[src/rtl/fp_div_arbiter.sv]
`default_nettype none
// ============================================================================
// Module      : fp_div_arbiter
// Description : Round-robin arbiter/sequencer sharing one FP32 divider between
//               NUM_REQ requesters. Captures the winner's operands, pulses the
//               divider enable once, holds the operands for the whole divide
//               and routes Result/NaN back as a one-cycle response pulse.
//               Optional watchdog abort: define FP_DIV_ARB_TIMEOUT_EN.
// Revision    : 1.0 - initial release
// ============================================================================
module fp_div_arbiter #(
  parameter int NUM_REQ     = 4,
  parameter int ID_W        = 2,
  parameter int TIMEOUT_CYC = 64
) (
  input  logic                  clk,
  input  logic                  reset,
  input  logic [NUM_REQ-1:0]    req,
  input  logic [NUM_REQ*32-1:0] req_a,
  input  logic [NUM_REQ*32-1:0] req_b,
  output logic [NUM_REQ-1:0]    gnt,
  output logic [NUM_REQ-1:0]    rsp_valid,
  output logic [31:0]           rsp_result,
  output logic                  rsp_nan,
  output logic                  rsp_timeout,
  output logic                  busy,
  output logic                  div_en,
  output logic [31:0]           div_a,
  output logic [31:0]           div_b,
  input  logic [31:0]           div_result,
  input  logic                  div_ready,
  input  logic                  div_nan
);

  typedef enum logic [1:0] {
    S_IDLE  = 2'd0,
    S_ISSUE = 2'd1,
    S_WAIT  = 2'd2,
    S_RESP  = 2'd3
  } state_t;

  state_t          r_state;
  logic [ID_W-1:0] r_rr_ptr;
  logic [ID_W-1:0] r_owner;
  logic [ID_W-1:0] w_win;
  logic [ID_W-1:0] w_ptr_nxt;
  logic            w_any;
  logic            w_done;
  logic [ID_W:0]   w_sum [NUM_REQ];
  logic [ID_W-1:0] w_idx [NUM_REQ];

`ifdef FP_DIV_ARB_TIMEOUT_EN
  localparam int          CNT_W  = $clog2(TIMEOUT_CYC + 1);
  localparam logic [31:0] C_QNAN = 32'h7FC0_0000;
  logic [CNT_W-1:0] r_wd_cnt;
`else
  assign rsp_timeout = 1'b0;
`endif

  // Elaboration-time guard against unsupported parameter combinations
  generate
    if (NUM_REQ < 2 || NUM_REQ > 8 || ID_W != $clog2(NUM_REQ) || TIMEOUT_CYC < 1) begin : g_param_check
      $error("fp_div_arbiter: illegal parameter set");
    end
  endgenerate

  // Search order table: entry k is requester (rr_ptr + k) mod NUM_REQ
  generate
    for (genvar k = 0; k < NUM_REQ; k++) begin : g_idx
      assign w_sum[k] = {1'b0, r_rr_ptr} + (ID_W+1)'(k);
      assign w_idx[k] = (w_sum[k] >= (ID_W+1)'(NUM_REQ)) ?
                        ID_W'(w_sum[k] - (ID_W+1)'(NUM_REQ)) : w_sum[k][ID_W-1:0];
    end
  endgenerate

  // Pick the first requesting index at or after rr_ptr (lowest offset wins)
  always_comb begin
    w_any = |req;
    w_win = '0;
    for (int k = NUM_REQ - 1; k >= 0; k--) begin
      if (req[w_idx[k]]) begin
        w_win = w_idx[k];
      end
    end
  end

  assign w_ptr_nxt = (w_win == ID_W'(NUM_REQ - 1)) ? '0 : w_win + ID_W'(1);
  assign w_done    = div_ready | div_nan;

  // Sequencer: grant, issue, wait for the divider, respond; all outputs registered
  always_ff @(posedge clk or posedge reset) begin
    if (reset) begin
      r_state    <= S_IDLE;
      r_rr_ptr   <= '0;
      r_owner    <= '0;
      gnt        <= '0;
      rsp_valid  <= '0;
      rsp_result <= '0;
      rsp_nan    <= 1'b0;
      busy       <= 1'b0;
      div_en     <= 1'b0;
      div_a      <= '0;
      div_b      <= '0;
`ifdef FP_DIV_ARB_TIMEOUT_EN
      r_wd_cnt    <= '0;
      rsp_timeout <= 1'b0;
`endif
    end else begin
      gnt       <= '0;
      rsp_valid <= '0;
      div_en    <= 1'b0;
      case (r_state)
        S_IDLE: begin
          // busy stays high through the response cycle, drops here if nothing follows
          if (w_any) begin
            gnt[w_win] <= 1'b1;
            div_a      <= req_a[32*w_win +: 32];
            div_b      <= req_b[32*w_win +: 32];
            r_owner    <= w_win;
            r_rr_ptr   <= w_ptr_nxt;
            busy       <= 1'b1;
            r_state    <= S_ISSUE;
          end else begin
            busy <= 1'b0;
          end
        end
        S_ISSUE: begin
          div_en  <= 1'b1;
`ifdef FP_DIV_ARB_TIMEOUT_EN
          r_wd_cnt <= '0;
`endif
          r_state <= S_WAIT;
        end
        S_WAIT: begin
          // Completion takes priority over a watchdog expiry in the same cycle
          if (w_done) begin
            rsp_result <= div_result;
            rsp_nan    <= div_nan;
`ifdef FP_DIV_ARB_TIMEOUT_EN
            rsp_timeout <= 1'b0;
`endif
            r_state    <= S_RESP;
          end
`ifdef FP_DIV_ARB_TIMEOUT_EN
          else if (r_wd_cnt == CNT_W'(TIMEOUT_CYC)) begin
            rsp_result  <= C_QNAN;
            rsp_nan     <= 1'b1;
            rsp_timeout <= 1'b1;
            r_state     <= S_RESP;
          end else begin
            r_wd_cnt <= r_wd_cnt + CNT_W'(1);
          end
`endif
        end
        S_RESP: begin
          // Always return to IDLE so the divider sees a gap before the next enable
          rsp_valid[r_owner] <= 1'b1;
          r_state            <= S_IDLE;
        end
        default: begin
          r_state <= S_IDLE;
        end
      endcase
    end
  end

endmodule
`default_nettype wire
[config.mk]
export PLATFORM = ihp-sg13g2
export DESIGN_NAME = fp_div_arbiter
export DESIGN_NICKNAME = d
export VERILOG_FILES = /design/src/rtl/fp_div_arbiter.sv
export SDC_FILE = /design/constraint.sdc
export NUM_CORES = 1
export LEC_CHECK = 0
export ABC_AREA = 1
export BUFFER_PORTS_ARGS = -buffer_cell sg13g2_buf_2
export CAP_MARGIN = 20
export CORE_UTILIZATION = 40
export DETAILED_ROUTE_END_ITERATION = 8
export PLACE_DENSITY_LB_ADDON = 0.15
export REMOVE_ABC_BUFFERS = 1
export SLEW_MARGIN = 30
export SYNTH_ARGS = -nofsm -noshare
export SYNTH_HDL_FRONTEND = slang
export SYNTH_SLANG_ARGS = --single-unit
[constraint.sdc]
create_clock -name clk -period 6.4 [get_ports clk]
set_input_delay 0.32 -clock clk [delete_from_list [all_inputs] [get_ports clk]]
set_output_delay 0.32 -clock clk [all_outputs]
set_load 0.005 [all_outputs]
## Word level (Yosys, flattened, before mapping)

Cells that the tools add are included.

| word-level totals | value |
|---|---|
| word-level logic and storage cells | 76 |
| input port bits | 296 |
| register bits | 113 |
| output and inout bits | 108 |

| operators by class | value |
|---|---|
| $lt $le $gt $ge | 12 |
| reductions and logical operators | 7 |
| bitwise logic cells | 1 |
| shifts and indexed selects | 2 |
| $add $sub $neg | 8 |
| equal/unequal tests | 6 |
| multiplexer cells | 29 |

Operator list:

| operator | number |
|---|---|
| variable part select 128 x 8 -> 32 bit | 2 |
| two-way mux 2 bit | 11 |
| < comparator 2 x 3 -> 1 bit (second input constant) | 6 |
| two-way mux 4 bit | 3 |
| greater-or-equal comparator 3 bit (second input constant) | 3 |
| binary-select mux 1 bit (select 2 bit) | 4 |
| two-way mux 1 bit | 8 |
| one-hot mux 2 bit (4 select lines) | 1 |
| subtractor 2 x 1 -> 2 bit (second input constant) | 4 |
| adder 2 x 2 -> 3 bit (second input constant) | 2 |
| == test 2 bit (second input constant) | 3 |
| AND reduction 2 bit | 3 |
| demux 1 bit (select 2 bit) | 2 |
| greater-or-equal comparator 2 x 1 -> 1 bit (second input constant) | 2 |
| != test 2 bit (second input constant) | 2 |
| OR reduction 4 bit | 1 |
| adder 2 x 1 -> 3 bit (second input constant) | 1 |
| greater-or-equal comparator 2 x 3 -> 1 bit (second input constant) | 1 |
| adder 2 x 1 -> 2 bit (second input constant) | 1 |
| == test 2 x 1 -> 1 bit (second input constant) | 1 |
| logical AND 1 bit | 2 |
| zero test 2 bit | 1 |
| bitwise OR 1 bit | 1 |

## Logic depth before layout (Yosys ltp)

Gate-level depths: netlist of run 1.

| depth | value |
|---|---|
| word-level depth | 15 |
| gate-level depth with buffers | 18 |
| depth with buffers taken out | 14 |

## Least setup slack after synthesis of run 1

OpenSTA, ideal clock, no wires.

| path | value |
|---|---|
| path type | input to register |
| start | input port req[2] |
| end | register div_a[0] |
| data arrival time | 1235 ps |
| buffers on the path | 3 |
| setup time | 118 ps |
| cell stages on the path | 16 |
| path slack | 5048 ps |
| data required time | 6282 ps |
| cells stage by stage | inv_1 nand2_1 nand2_2 nand3b_1 nand2_1 nand2_2 nand2_1 nand2_1 buf_8 nor2_2 buf_8 buf_16 nand2_2 nand2_1 nor2_2 nor2b_2 |

| on the way | value |
|---|---|
| cells in the longest elaborated chain, start to end | 7 |
| elaborated cells between the ends (all ways) | 15 |
| classes of those cells | 1 x shift; 12 x mux; 2 x reduce/logical |

Ends and longest elaborated chain:

| element | RTL line | RTL |
|---|---|---|
| start, declared | 18 | `input logic [NUM_REQ-1:0] req,` |
| binary-select mux 1 bit (select 2 bit) | 81 | `if (req[w_idx[k]]) begin` |
| two-way mux 1 bit (implied by the code) | 81 |  |
| two-way mux 2 bit (4 in series) | 81 |  |
| variable part select 128 x 8 -> 32 bit | 117 | `div_a <= req_a[32*w_win +: 32];` |
| end signal, assigned | 117 |  |
| end, declared | 28 | `output logic [31:0] div_a,` |

Parallel ways exist; a longest one is shown, timed or not. The select of a mux whose other input is x is not followed.
A chain may end at the register's enable or synchronous reset.

## Worst setup path in the final report of run 1

| path | value |
|---|---|
| start | register r_rr_ptr[0] |
| end | register div_b[14] |

| on the way | value |
|---|---|
| cells in the longest elaborated chain, start to end | 10 |
| elaborated cells between the ends (all ways) | 28 |
| classes of those cells | 7 x add/sub; 4 x order compare; 1 x shift; 16 x mux |

Ends and longest elaborated chain:

| element | RTL line | RTL |
|---|---|---|
| start, declared | 43 | `logic [ID_W-1:0] r_rr_ptr;` |
| start signal, assigned | 120 | `r_rr_ptr <= w_ptr_nxt;` |
| adder 2 x 2 -> 3 bit | 70 | `assign w_sum[k] = {1'b0, r_rr_ptr} + (ID_W+1)'(k);` |
| greater-or-equal comparator 3 bit or subtractor 2 x 1 -> 2 bit (tied branches) | 71, 72 |  |
| two-way mux 2 bit | 71 | `assign w_idx[k] = (w_sum[k] >= (ID_W+1)'(NUM_REQ)) ?` |
| binary-select mux 1 bit (select 2 bit) | 81 |  |
| two-way mux 1 bit (implied by the code) | 81 |  |
| two-way mux 2 bit (3 in series) | 81 |  |
| two-way mux 2 bit * | 81 |  |
| variable part select 128 x 8 -> 32 bit * | 118 | `div_b <= req_b[32*w_win +: 32];` |
| end signal, assigned | 118 |  |
| end, declared | 29 | `output logic [31:0] div_b,` |

Every way passes the cells marked *; elsewhere a longest branch is shown, timed or not. The select of a mux whose other input is x is not followed.

==> metrics.md, run 1 <==
| Metric | Value |
|---|---|
| Status | `finished with violations` |
| Failing checks | `max-fanout violations` |
| CP max FO | `8` |
| Setup crit start kind | `flip-flop` |
| Max incr delay on CP | `0.22 ns` |
| Max-cap viol count | `0` |
| Metal4 WL post-DR | `661 um` |
| Crit-path cells | `buf_1 -> inv_8 -> nand2_1 -> nand2_2 -> nand2_2 -> nand2_1 -> nor2_1 -> nand2_2 -> nand2_2 -> buf_1 -> buf_1 -> buf_1 -> buf_1 -> buf_1 -> nand2_1 -> nand3_1 -> nand2_1 -> nor2_2 -> nor2b_2` |
| FMAX | `around 430 MHz` |
| Max-fanout violation count | `1` |
| Cells on worst reg2reg path | `19` |
| HPWL after DPL | `about 34000 um` |
| Placeable Area | `35900 um2` |
| Post-CTS Hold Buffers | `0` |
| Clk sinks | `113` |
| Cts repair resizes | `0` |
| Global Route Usage Sum | `10.4%` |
| Min Hold Slack | `between 0.15 and 0.2 ns` |
| Share of cells above drive strength 1 | `41.3%` |
| Wirelength per Cell | `25.6 um` |
| WP data required | `roughly 6.7 ns` |
| DRT Wirelength | `40400 um` |
| CP most frequent cell | `buf_1` |
| First drt pass iteration count | `4` |
| Metal3 routed WL | `roughly 20000 um` |
| Critical Path AT | `2.57 ns` |
| Yosys top cell by area | `dfrbpq_1` |
| # fillers | `2176` |
| Ant diodes | `0` |
| Clock insertion delay at the later pin of the skew report | `between 0.3 and 0.4 ns` |
| # IOs | `404` |
| Port bufs | `402` |
| Drt drc | `0` |
| Final cycle utilization of the critical path | `36.4%` |
| 1st-iter DRT viols | `386` |
| Vias in the first global route | `8666` |
| CTS clk-pin slew, worst paths | `0.03 ns` |
| Synth cell types | `27` |
| DR vias | `7995` |
| Most common library cells after synthesis | `nand2_1, nand3_1, inv_1` |
| Placer Congestion | `0.606` |
| #FFs+latches synth | `around 110` |
| Setup TNS | `0 ns` |
| Mean Syn Cell Area | `~14 um2` |
| Final nets | `1858` |
| Synth Instances | `1069` |
| Final min period | `approximately 2.3 ns` |
| CTS tree | `built` |
| Tap Count | `0` |
| YS warnings | `1` |
| Gr ovfl total | `0` |
| Most common cell in the netlist | `nand2_1` |
| Syn-to-layout area delta | `34.1%` |
| Routed Antenna Nets | `0` |
| Crit Path Class | `reg -> reg` |
| DIE HEIGHT | `around 230 um` |
| Ys flop type | `dfrbpq_1` |
| WHS Path Cells | `2` |
| Worst Setup End Kind | `flip-flop` |
| Die width | `226 um` |
| Pin count of the biggest net entering global routing | `17` |
| Max-slew violations | `0` |
| Setup Skew | `0.0116 ns` |
| Num CTS Buffers | `49` |
| Slowest CP cell | `buf_1` |
| Initial antenna violation count | `0` |
| HP Class | `in -> reg` |
| Max-slew headroom | `83.7%` |
| RSZ-0062 raised after global routing | `no` |
| Via-to-Cell Ratio | `5.08` |
| Slew @ Worst Pin | `around 0.41 ns` |
| Post-synthesis sequential area ratio | `38.1%` |
| First-pass GRT wire length | `roughly 60000 um` |
| Max Root-Sink Buffers | `3` |
| Htree depth | `5` |
| Initial Util | `40.4%` |
| Synth area leaders | `dfrbpq_1, nand3_1, nand2_1, inv_1, nand2_2` |
| Final hold violation count | `0` |
| # Post-CTS Setup Buffers | `0` |
| Wl on Metal2 | `slightly above 20000 um` |
| Die Area | `50900 um2` |
| Top-area cell type share of the netlist area | `between 30% and 40%` |
| Root Driver | `buf_8` |
| Setup-failing EPs final | `0` |
| Syn Std Cell Area | `between 10000 and 15000 um2` |
| Row count | `50` |
==> layer usage <==
| layer | vias to the layer above | GRT usage (%) | part of all wire (%) |
|---|---|---|---|
| Metal3 | 110 | 18.0 | 48 |
| Metal5 | - | 0 | 0.0074 |
| Metal4 | 2 | 0.0172 | 1.6 |
| Metal1 | 4365 | - | - |
| Metal2 | 3518 | 23.9 | 50 |
==> kinds of logic after synthesis <==
kind of cell / after synthesis / share of synthesized area (%)
xor gates and xnor gates: 2 / 0.200
buffers and inverters: 218 / 13.1
muxes: 33 / 4.12
AOI/OAI and AO/OA: 8 / 0.587
other: 1 / 0.0500
and+or+nand+nor: 694 / 43.8
DFF: 113 / 38.1
==> cell usage in the layout, fill, tap and decap left out <==
| master | n |
|---|---|
| buf_2 | 402 |
| a21o_1 | 2 |
| nor4_1 | 1 |
| buf_16 | 16 |
| nand2_2 | 72 |
| tielo | 1 |
| nor3_1 | 7 |
| xnor2_1 | 1 |
| o21ai_1 | 1 |
| a21oi_2 | 1 |
| buf_8 | 33 |
| nand2b_1 | 64 |
| dfrbpq_1 | 113 |
| mux2_1 | 33 |
| inv_1 | 159 |
| inv_8 | 1 |
| buf_1 | 113 |
| nand3b_1 | 1 |
| nor2_2 | 65 |
| nor2b_2 | 60 |
| a21oi_1 | 4 |
| nor2b_1 | 7 |
| nand3_1 | 192 |
| nor2_1 | 8 |
| nand2_1 | 217 |
| xor2_1 | 1 |
==> sequential cells by signal, indices dropped and copies added (netlist names) <==
register    flops
busy            1
r_owner         2
div_a          32
div_b          32
r_rr_ptr        2
rsp_nan         1
div_en          1
gnt             4
rsp_result     32
r_state         2
rsp_valid       4
==> area by class of cell <==
type	count	area (um2)	area share, %
Clock buffer	49	1500	7.73
Clock inverter	15	81.6	0.419
Inverter	145	802	4.12
Multi-Input combinational cell	737	7070	36.3
Sequential cell	113	5540	28.4
Tie cell	1	7.26	0.0373
Timing Repair Buffer	515	4470	22.9
==> metrics by stage <==
step | cell area, um2 | cells | setup WS (ns) | util (%)
floorplan | 13400 | 996 | 2.43 | -
global placement | 17900 | 1511 | 4.16 | 49.8
detailed placement | 17900 | 1511 | 4.07 | 49.8
CTS | 19500 | 1575 | 4.06 | 54.2
global route | 19500 | 1575 | 3.80 | 54.2
finish | 19500 | 1575 | 4.07 | 54.2
==> critical path, delay by kind of cell (launching register included) <==
family	cells	cell delay (ns)
buf+inv	7	1.16
flops	1	0.18
simple gates	12	0.86
==> final timing paths <==
| path | slack, ns | startpoint | end |
|---|---|---|---|
| worst max-delay path | 4.07 | r_rr_ptr[0] | div_b[14] |
| worst min-delay path | 0.16 | div_result[3] | rsp_result[3] |
| worst max register to register | 4.07 | r_rr_ptr[0] | div_b[14] |
| worst min register to register | 0.26 | r_owner[1] | rsp_valid[0] |
| max in group asynchronous | 5.15 | reset | div_b[26] |
| min in group asynchronous | 0.23 | reset | rsp_result[25] |
Power of run 1 is not shown: default switching activity piles up to over one toggle a cycle in this logic, so the estimate is an artifact.
==> run 2: changes to the inputs <==
--- a/config.mk
+++ b/config.mk
@@ -5,7 +5,7 @@
 export SDC_FILE = /design/constraint.sdc
 export NUM_CORES = 1
 export LEC_CHECK = 0
-export ABC_AREA = 1
+export ABC_AREA = 0
 export BUFFER_PORTS_ARGS = -buffer_cell sg13g2_buf_2
 export CAP_MARGIN = 20
 export CORE_UTILIZATION = 40
==> constraint.sdc (replaced) <==
create_clock -name clk -period 2 [get_ports clk]
set_input_delay 0.1 -clock clk [delete_from_list [all_inputs] [get_ports clk]]
set_output_delay 0.1 -clock clk [all_outputs]
set_load 0.005 [all_outputs]
==> metrics.md, run 2 <==
| Metric | Value |
|---|---|
| Synth area leaders | `dfrbpq_1, a221oi_1, and2_1, a22oi_1, mux2_1` |
| Metal4 WL post-DR | `approximately 1400 um` |
| Clk sinks | `between 100 and 150` |
| Setup TNS | `0 ns` |
| Max-slew headroom | `84.7%` |
| Yosys top cell by area | `dfrbpq_1` |
| Dpl cell area | `between 15000 and 20000 um2` |
| Failing checks | `max-fanout violations` |
| CP max FO | `8` |
| Clock insertion delay at the later pin of the skew report | `0.37 ns` |
| Gr ovfl total | `0` |
| Ys flop type | `dfrbpq_1` |
| Most frequent cells in the layout | `buf_2, dlygate4sd3_1, a221oi_1, and2_1, buf_1` |
| Global Route Usage Sum | `13.0%` |
| Mean Syn Cell Area | `about 18 um2` |
| DR vias | `7832` |
| #FFs+latches synth | `about 110` |
| Max-fanout violation count | `1` |
| Inst Count DP | `1121` |
| Net switching power figure | `3.46 mW` |
| Max-cap viol count | `0` |
| Metal3 routed WL | `19100 um` |
| Vias in the first global route | `8231` |
| Drt drc | `0` |
| Final hold violation count | `0` |
| CTS clk-pin slew, worst paths | `about 0.02 ns` |
| RSZ-0062 raised after global routing | `no` |
| Syn-to-layout area delta | `66.9%` |
| Gate power share | `a little over a third` |
| Lkg Pwr | `755 nW` |
| Wirelength per Cell | `31.4 um` |
| Setup Skew | `0.0157 ns` |
| Max Root-Sink Buffers | `3` |
| Highest Signal Layer | `Metal5` |
| Final instance area | `19400 um2` |
| Die Area | `42200 um2` |
| DIE HEIGHT | `~210 um` |
| Htree depth | `5` |
| Ant diodes | `0` |
| DRT Wirelength | `41900 um` |
| Worst vdd ir | `between 8000 and 9000 uV` |
| Die width | `205 um` |
| Final cycle utilization of the critical path | `91.7%` |
| Crit Path Class | `reg -> reg` |
| Synth Instances | `659` |
| Slew @ Worst Pin | `0.384 ns` |
| Routed Antenna Nets | `0` |
| Most common cell after layout, fill and taps aside | `buf_2` |
| Port bufs | `between 400 and 500` |
| Final nets | `1617` |
| Most common library cells after synthesis | `a221oi_1, and2_1, dfrbpq_1` |
| Internal | `9.63 mW` |
| Final min period | `between 1.5 and 2 ns` |
| Register area | `between 5000 and 6000 um2` |
| Wl on Metal2 | `21300 um` |
| Via-to-Cell Ratio | `just under 6` |
| Sequential share of power | `38.0%` |
| Worst Setup End Kind | `flip-flop` |
| Placeable Area | `28300 um2` |
| Min Hold Slack | `0.00553 ns` |
| Status | `finished with violations` |
| Initial antenna violation count | `0` |
| YS warnings | `1` |
| Root Driver | `buf_8` |
| HPWL after DPL | `30700 um` |
| Syn Std Cell Area | `11600 um2` |
| Setup-failing EPs final | `0` |
| # fillers | `approximately 1300` |
| Placer Congestion | `0.635` |
| Pin count of the biggest net entering global routing | `17` |
| Multi-input gate area | `4760 um2` |
| Initial Util | `about 41%` |
| WP data required | `2.24 ns` |
| First drt pass iteration count | `5` |
| Post-synthesis sequential area ratio | `47.7%` |
| Synth cell types | `28` |
| Max-slew violations | `0` |
| Registers with the most flip-flops | `div_a: 32 flops, div_b: 32 flops, rsp_result: 32 flops` |
| Switching part of the total power | `26.5%` |
| Top-area cell type share of the netlist area | `about 48%` |
| Tap Count | `0` |
| Num CTS Buffers | `49` |
| Row count | `44` |
| Finished Layout Cells | `1334` |
| Pwr dens | `676 nW/um2` |
| Share of cells above drive strength 1 | `35.2%` |
| Critical Path AT | `2.07 ns` |
| HP Class | `in -> reg` |
| FMAX | `roughly 550 MHz` |
| First-pass GRT wire length | `60900 um` |
| 1st-iter DRT viols | `between 500 and 600` |
| # IOs | `404` |
| Clock power share | `roughly a quarter` |
| Setup crit start kind | `flip-flop` |
| CTS tree | `built` |
## run 2: changes by cell type after synthesis, sizes merged, moves of 60 or more
cell	previous run	this run
nor2b	67	4
nand3	192	1
and2	0	129
nand2	289	6
inv	145	69
nor2	73	8
a22oi	0	65
nand2b	64	4
a221oi	0	129
## run 2: power groups by stage
stage | sequential, mW | combinational [mW] | clock, mW
6_report | 4.98 | 4.75 | 3.36
3_5_place_dp | 4.95 | 3.68 | 0
3_3_place_gp | 4.93 | 3.67 | 0
2_1_floorplan | 4.93 | 1.87 | 0
5_1_grt | 5.06 | 5.16 | 3.50
4_1_cts | 4.95 | 4.63 | 3.34
## run 2: worst paths after layout
kind / from / end / slack (ns) / depth (start not counted)
hold reg to reg: div_a[8] / div_a[8] / 0.30 / 2
max in group asynchronous: reset / div_a[2] / 1.37 / 4
hold / removal: req_a[2] / div_a[2] / 0.006 / 3
min in group asynchronous: reset / rsp_result[12] / 0.06 / 2
setup / recovery: r_rr_ptr[1] / div_a[26] / 0.17 / 8
setup reg to reg: r_rr_ptr[1] / div_a[26] / 0.17 / 8
## run 2: cell families (layout without fill, tap and decap cells)
family,after synthesis,in the layout,synth area share [%]
other,1,1,0.0626
xor gates and xnor gates,1,1,0.125
buffers and inverters,145,820,11.2
DFF,113,113,47.7
and+or+nand+nor,164,164,12.8
AOI/OAI and AO/OA,203,203,23.1
muxes,32,32,5.00
## run 2: final cells by class
| class | count | area share, % |
|---|---|---|
| tie | 1 | 0.0375 |
| timing repair buffer | 687 | 36.6 |
| sequential | 113 | 28.6 |
| inverter | 69 | 1.94 |
| clock inverter | 15 | 0.422 |
| multi-input combinational | 400 | 24.6 |
| clock buffer | 49 | 7.77 |
## run 2: timing repair
| action | 4_1_cts | 5_1_grt |
|---|---|---|
| setup buffers | 0 | 2 |
| gates resized for setup | 0 | 1 |
| setup endpoints to repair | 0 | 18 |
| hold buffers | 147 | 0 |
| hold endpoints to repair | 92 | 0 |
## run 2: layer usage
layer	global-route usage [%]	vias up
Metal1	-	3880
Metal2	31.7	3715
Metal3	20.8	233
Metal4	0.485	4
Metal5	0	-
## run 2: critical path: stages (launching register included)
cell and delay [ns]:
dfrbpq_1 0.24, nand2b_1 0.11, a21oi_2 0.08, or3_2 0.29, buf_1 0.17, buf_1 0.17, a221oi_1 0.19, a221oi_1 0.07
dlygate4sd3_1 0.40
## run 2: metrics by stage
stage	total power, mW	worst slack [ns]	utilization, %
2_1_floorplan	6.80	-0.247	-
3_3_place_gp	8.59	0.464	54.3
3_5_place_dp	8.62	0.434	54.3
4_1_cts	12.9	0.108	68.4
5_1_grt	13.7	0.0163	68.5
6_report	13.1	0.166	68.5
Power figures use the tool's default switching activity.
==> run 3: changes to the inputs <==
--- a/config.mk
+++ b/config.mk
@@ -9,8 +9,9 @@
 export BUFFER_PORTS_ARGS = -buffer_cell sg13g2_buf_2
 export CAP_MARGIN = 20
 export CORE_UTILIZATION = 40
+export CTS_CLUSTER_SIZE = 6
 export DETAILED_ROUTE_END_ITERATION = 8
-export PLACE_DENSITY_LB_ADDON = 0.15
+export PLACE_DENSITY = 0.73
 export REMOVE_ABC_BUFFERS = 1
 export SLEW_MARGIN = 30
 export SYNTH_ARGS = -nofsm -noshare
==> metrics.md, run 3 (synthesis results as in run 2) <==
| Metric | Value |
|---|---|
| Most frequent cells in the layout | `buf_2, dlygate4sd3_1, a221oi_1, and2_1, buf_1` |
| First drt pass iteration count | `5` |
| Sequential share of power | `37.7%` |
| Net switching power figure | `~3.6 mW` |
| Final instance area | `19300 um2` |
| First-pass GRT wire length | `62400 um` |
| Die width | `205 um` |
| CP max FO | `8` |
| WP data required | `2.23 ns` |
| Final nets | `1613` |
| Metal3 routed WL | `18300 um` |
| Wl on Metal2 | `22300 um` |
| Port bufs | `402` |
| Switching part of the total power | `26.8%` |
| CTS clk-pin slew, worst paths | `0.02 ns` |
| Hold EP | `div_b[29]` |
| Ant diodes | `0` |
| Slew @ Worst Pin | `0.273 ns` |
| Max Root-Sink Buffers | `3` |
| Layout Utilization | `68.4%` |
| Failing checks | `max-fanout violations` |
| FMAX | `just over 500 MHz` |
| Min Hold Slack | `0.00381 ns` |
| 1st-iter DRT viols | `between 600 and 700` |
| Status | `finished with violations` |
| Hold path startpoint | `req_b[29]` |
| Wirelength per Cell | `32.5 um` |
| Placer Congestion | `0.634` |
| Routed Antenna Nets | `0` |
| Lkg Pwr | `767 nW` |
| Pin count of the biggest net entering global routing | `17` |
| Worst Setup End Kind | `flip-flop` |
| Clk sinks | `between 100 and 150` |
| Num CTS Buffers | `49` |
| Worst r2r dst | `div_a[29]` |
| Global Route Usage Sum | `13.2%` |
| Initial Util | `41.1%` |
| Max-slew headroom | `between 80% and 90%` |
| Gate power share | `37.1%` |
| Root Driver | `buf_8` |
| RSZ-0062 raised after global routing | `no` |
| Clock power share | `between 20 and 30%` |
| DR vias | `around 8100` |
| Syn-to-layout area delta | `66.6%` |
| Most common cell after layout, fill and taps aside | `buf_2` |
| Final hold violation count | `0` |
| Vias in the first global route | `8099` |
| Final cycle utilization of the critical path | `a little over nine tenths` |
| Final min period | `roughly 1.9 ns` |
| Setup TNS | `0 ns` |
| Max-cap viol count | `0` |
| Drt drc | `0` |
| CTS tree | `built` |
| Highest Signal Layer | `Metal4` |
| Gr ovfl total | `0` |
| HPWL after DPL | `30300 um` |
| Share of cells above drive strength 1 | `35.6%` |
| Metal4 WL post-DR | `about 2600 um` |
| Placeable Area | `28300 um2` |
| Pwr dens | `between 600 and 700 nW/um2` |
| Internal | `9.72 mW` |
| Worst reg2reg path startpoint | `r_rr_ptr[1]` |
| DRT Wirelength | `43200 um` |
| Dpl cell area | `15300 um2` |
| Tap Count | `0` |
| Registers with the most flip-flops | `div_a: 32 flops, div_b: 32 flops, rsp_result: 32 flops` |
| Critical Path AT | `between 2 and 2.5 ns` |
| Via-to-Cell Ratio | `6.08` |
| Cells on worst reg2reg path | `8` |
| Row count | `44` |
| Max-slew violations | `0` |
| Die Area | `42200 um2` |
| DIE HEIGHT | `205 um` |
| Max-fanout violation count | `1` |
| Setup-failing EPs final | `0` |
| Initial antenna violation count | `0` |
| HP Class | `in -> reg` |
| Setup crit start kind | `flip-flop` |
| Htree depth | `5` |
| # IOs | `between 400 and 500` |
| Crit Path Class | `reg -> reg` |
| R2R setup slack | `0.07 ns` |
| Setup Skew | `about 0.013 ns` |
| WHS Path Cells | `3` |
| Clock insertion delay at the later pin of the skew report | `0.37 ns` |
| Worst vdd ir | `around 7000 uV` |
[run 3: power by group through the flow]
stage | Combinational (mW) | Clock, mW | Sequential [mW]
2_1_floorplan | 1.87 | 0 | 4.93
3_3_place_gp | 3.63 | 0 | 4.92
3_5_place_dp | 3.68 | 0 | 4.95
4_1_cts | 4.73 | 3.33 | 4.95
5_1_grt | 5.31 | 3.49 | 5.08
6_report | 4.93 | 3.35 | 5.00
[run 3: layer usage]
metal,up-vias,track usage [%]
Metal5,-,0
Metal4,0,0.970
Metal3,354,19.7
Metal2,3861,33.9
Metal1,3873,-
[run 3: final cells by class]
cell class,count,area (um2)
Multi-Input combinational cell,400,4770
Clock buffer,49,1500
Inverter,69,376
Fill cell,1253,8930
Clock inverter,15,81.6
Sequential cell,113,5540
Timing Repair Buffer,683,7060
Tie cell,1,7.26
[run 3: critical path, cell delays in order, from the launching register on]
cell and delay (ns):
dfrbpq_1 0.24, nand2b_1 0.11, a21oi_2 0.08, or3_2 0.31, buf_1 0.18, buf_1 0.18, a221oi_1 0.22, dlygate4sd3_1 0.43
a221oi_1 0.05
[run 3: per-stage QoR]
step	std cells	setup WS [ns]	total power, mW
6_report	1330	0.0739	13.3
5_1_grt	1330	0.00298	13.9
4_1_cts	1329	0.0402	13.0
3_5_place_dp	1120	0.403	8.64
3_3_place_gp	1120	0.495	8.55
2_1_floorplan	583	-0.247	6.80
[run 3: worst max path at each step]
stage | startpoint | end | cells past startpoint
6_report | r_rr_ptr[1] | div_a[29] | 8
5_1_grt | r_rr_ptr[1] | div_b[31] | 8
4_1_cts | r_rr_ptr[1] | div_b[20] | 8
3_5_place_dp | r_rr_ptr[1] | div_a[19] | 7
3_3_place_gp | r_rr_ptr[1] | div_a[29] | 7
2_1_floorplan | reset | busy | 1
[run 3: timing repair]
action / in CTS / in global routing
resized for setup: 0 / 3
hold buffers: 145 / 0
endpoints found under the hold margin: 90 / 0
endpoints found under the setup margin: 0 / 46
setup buffers: 0 / 1
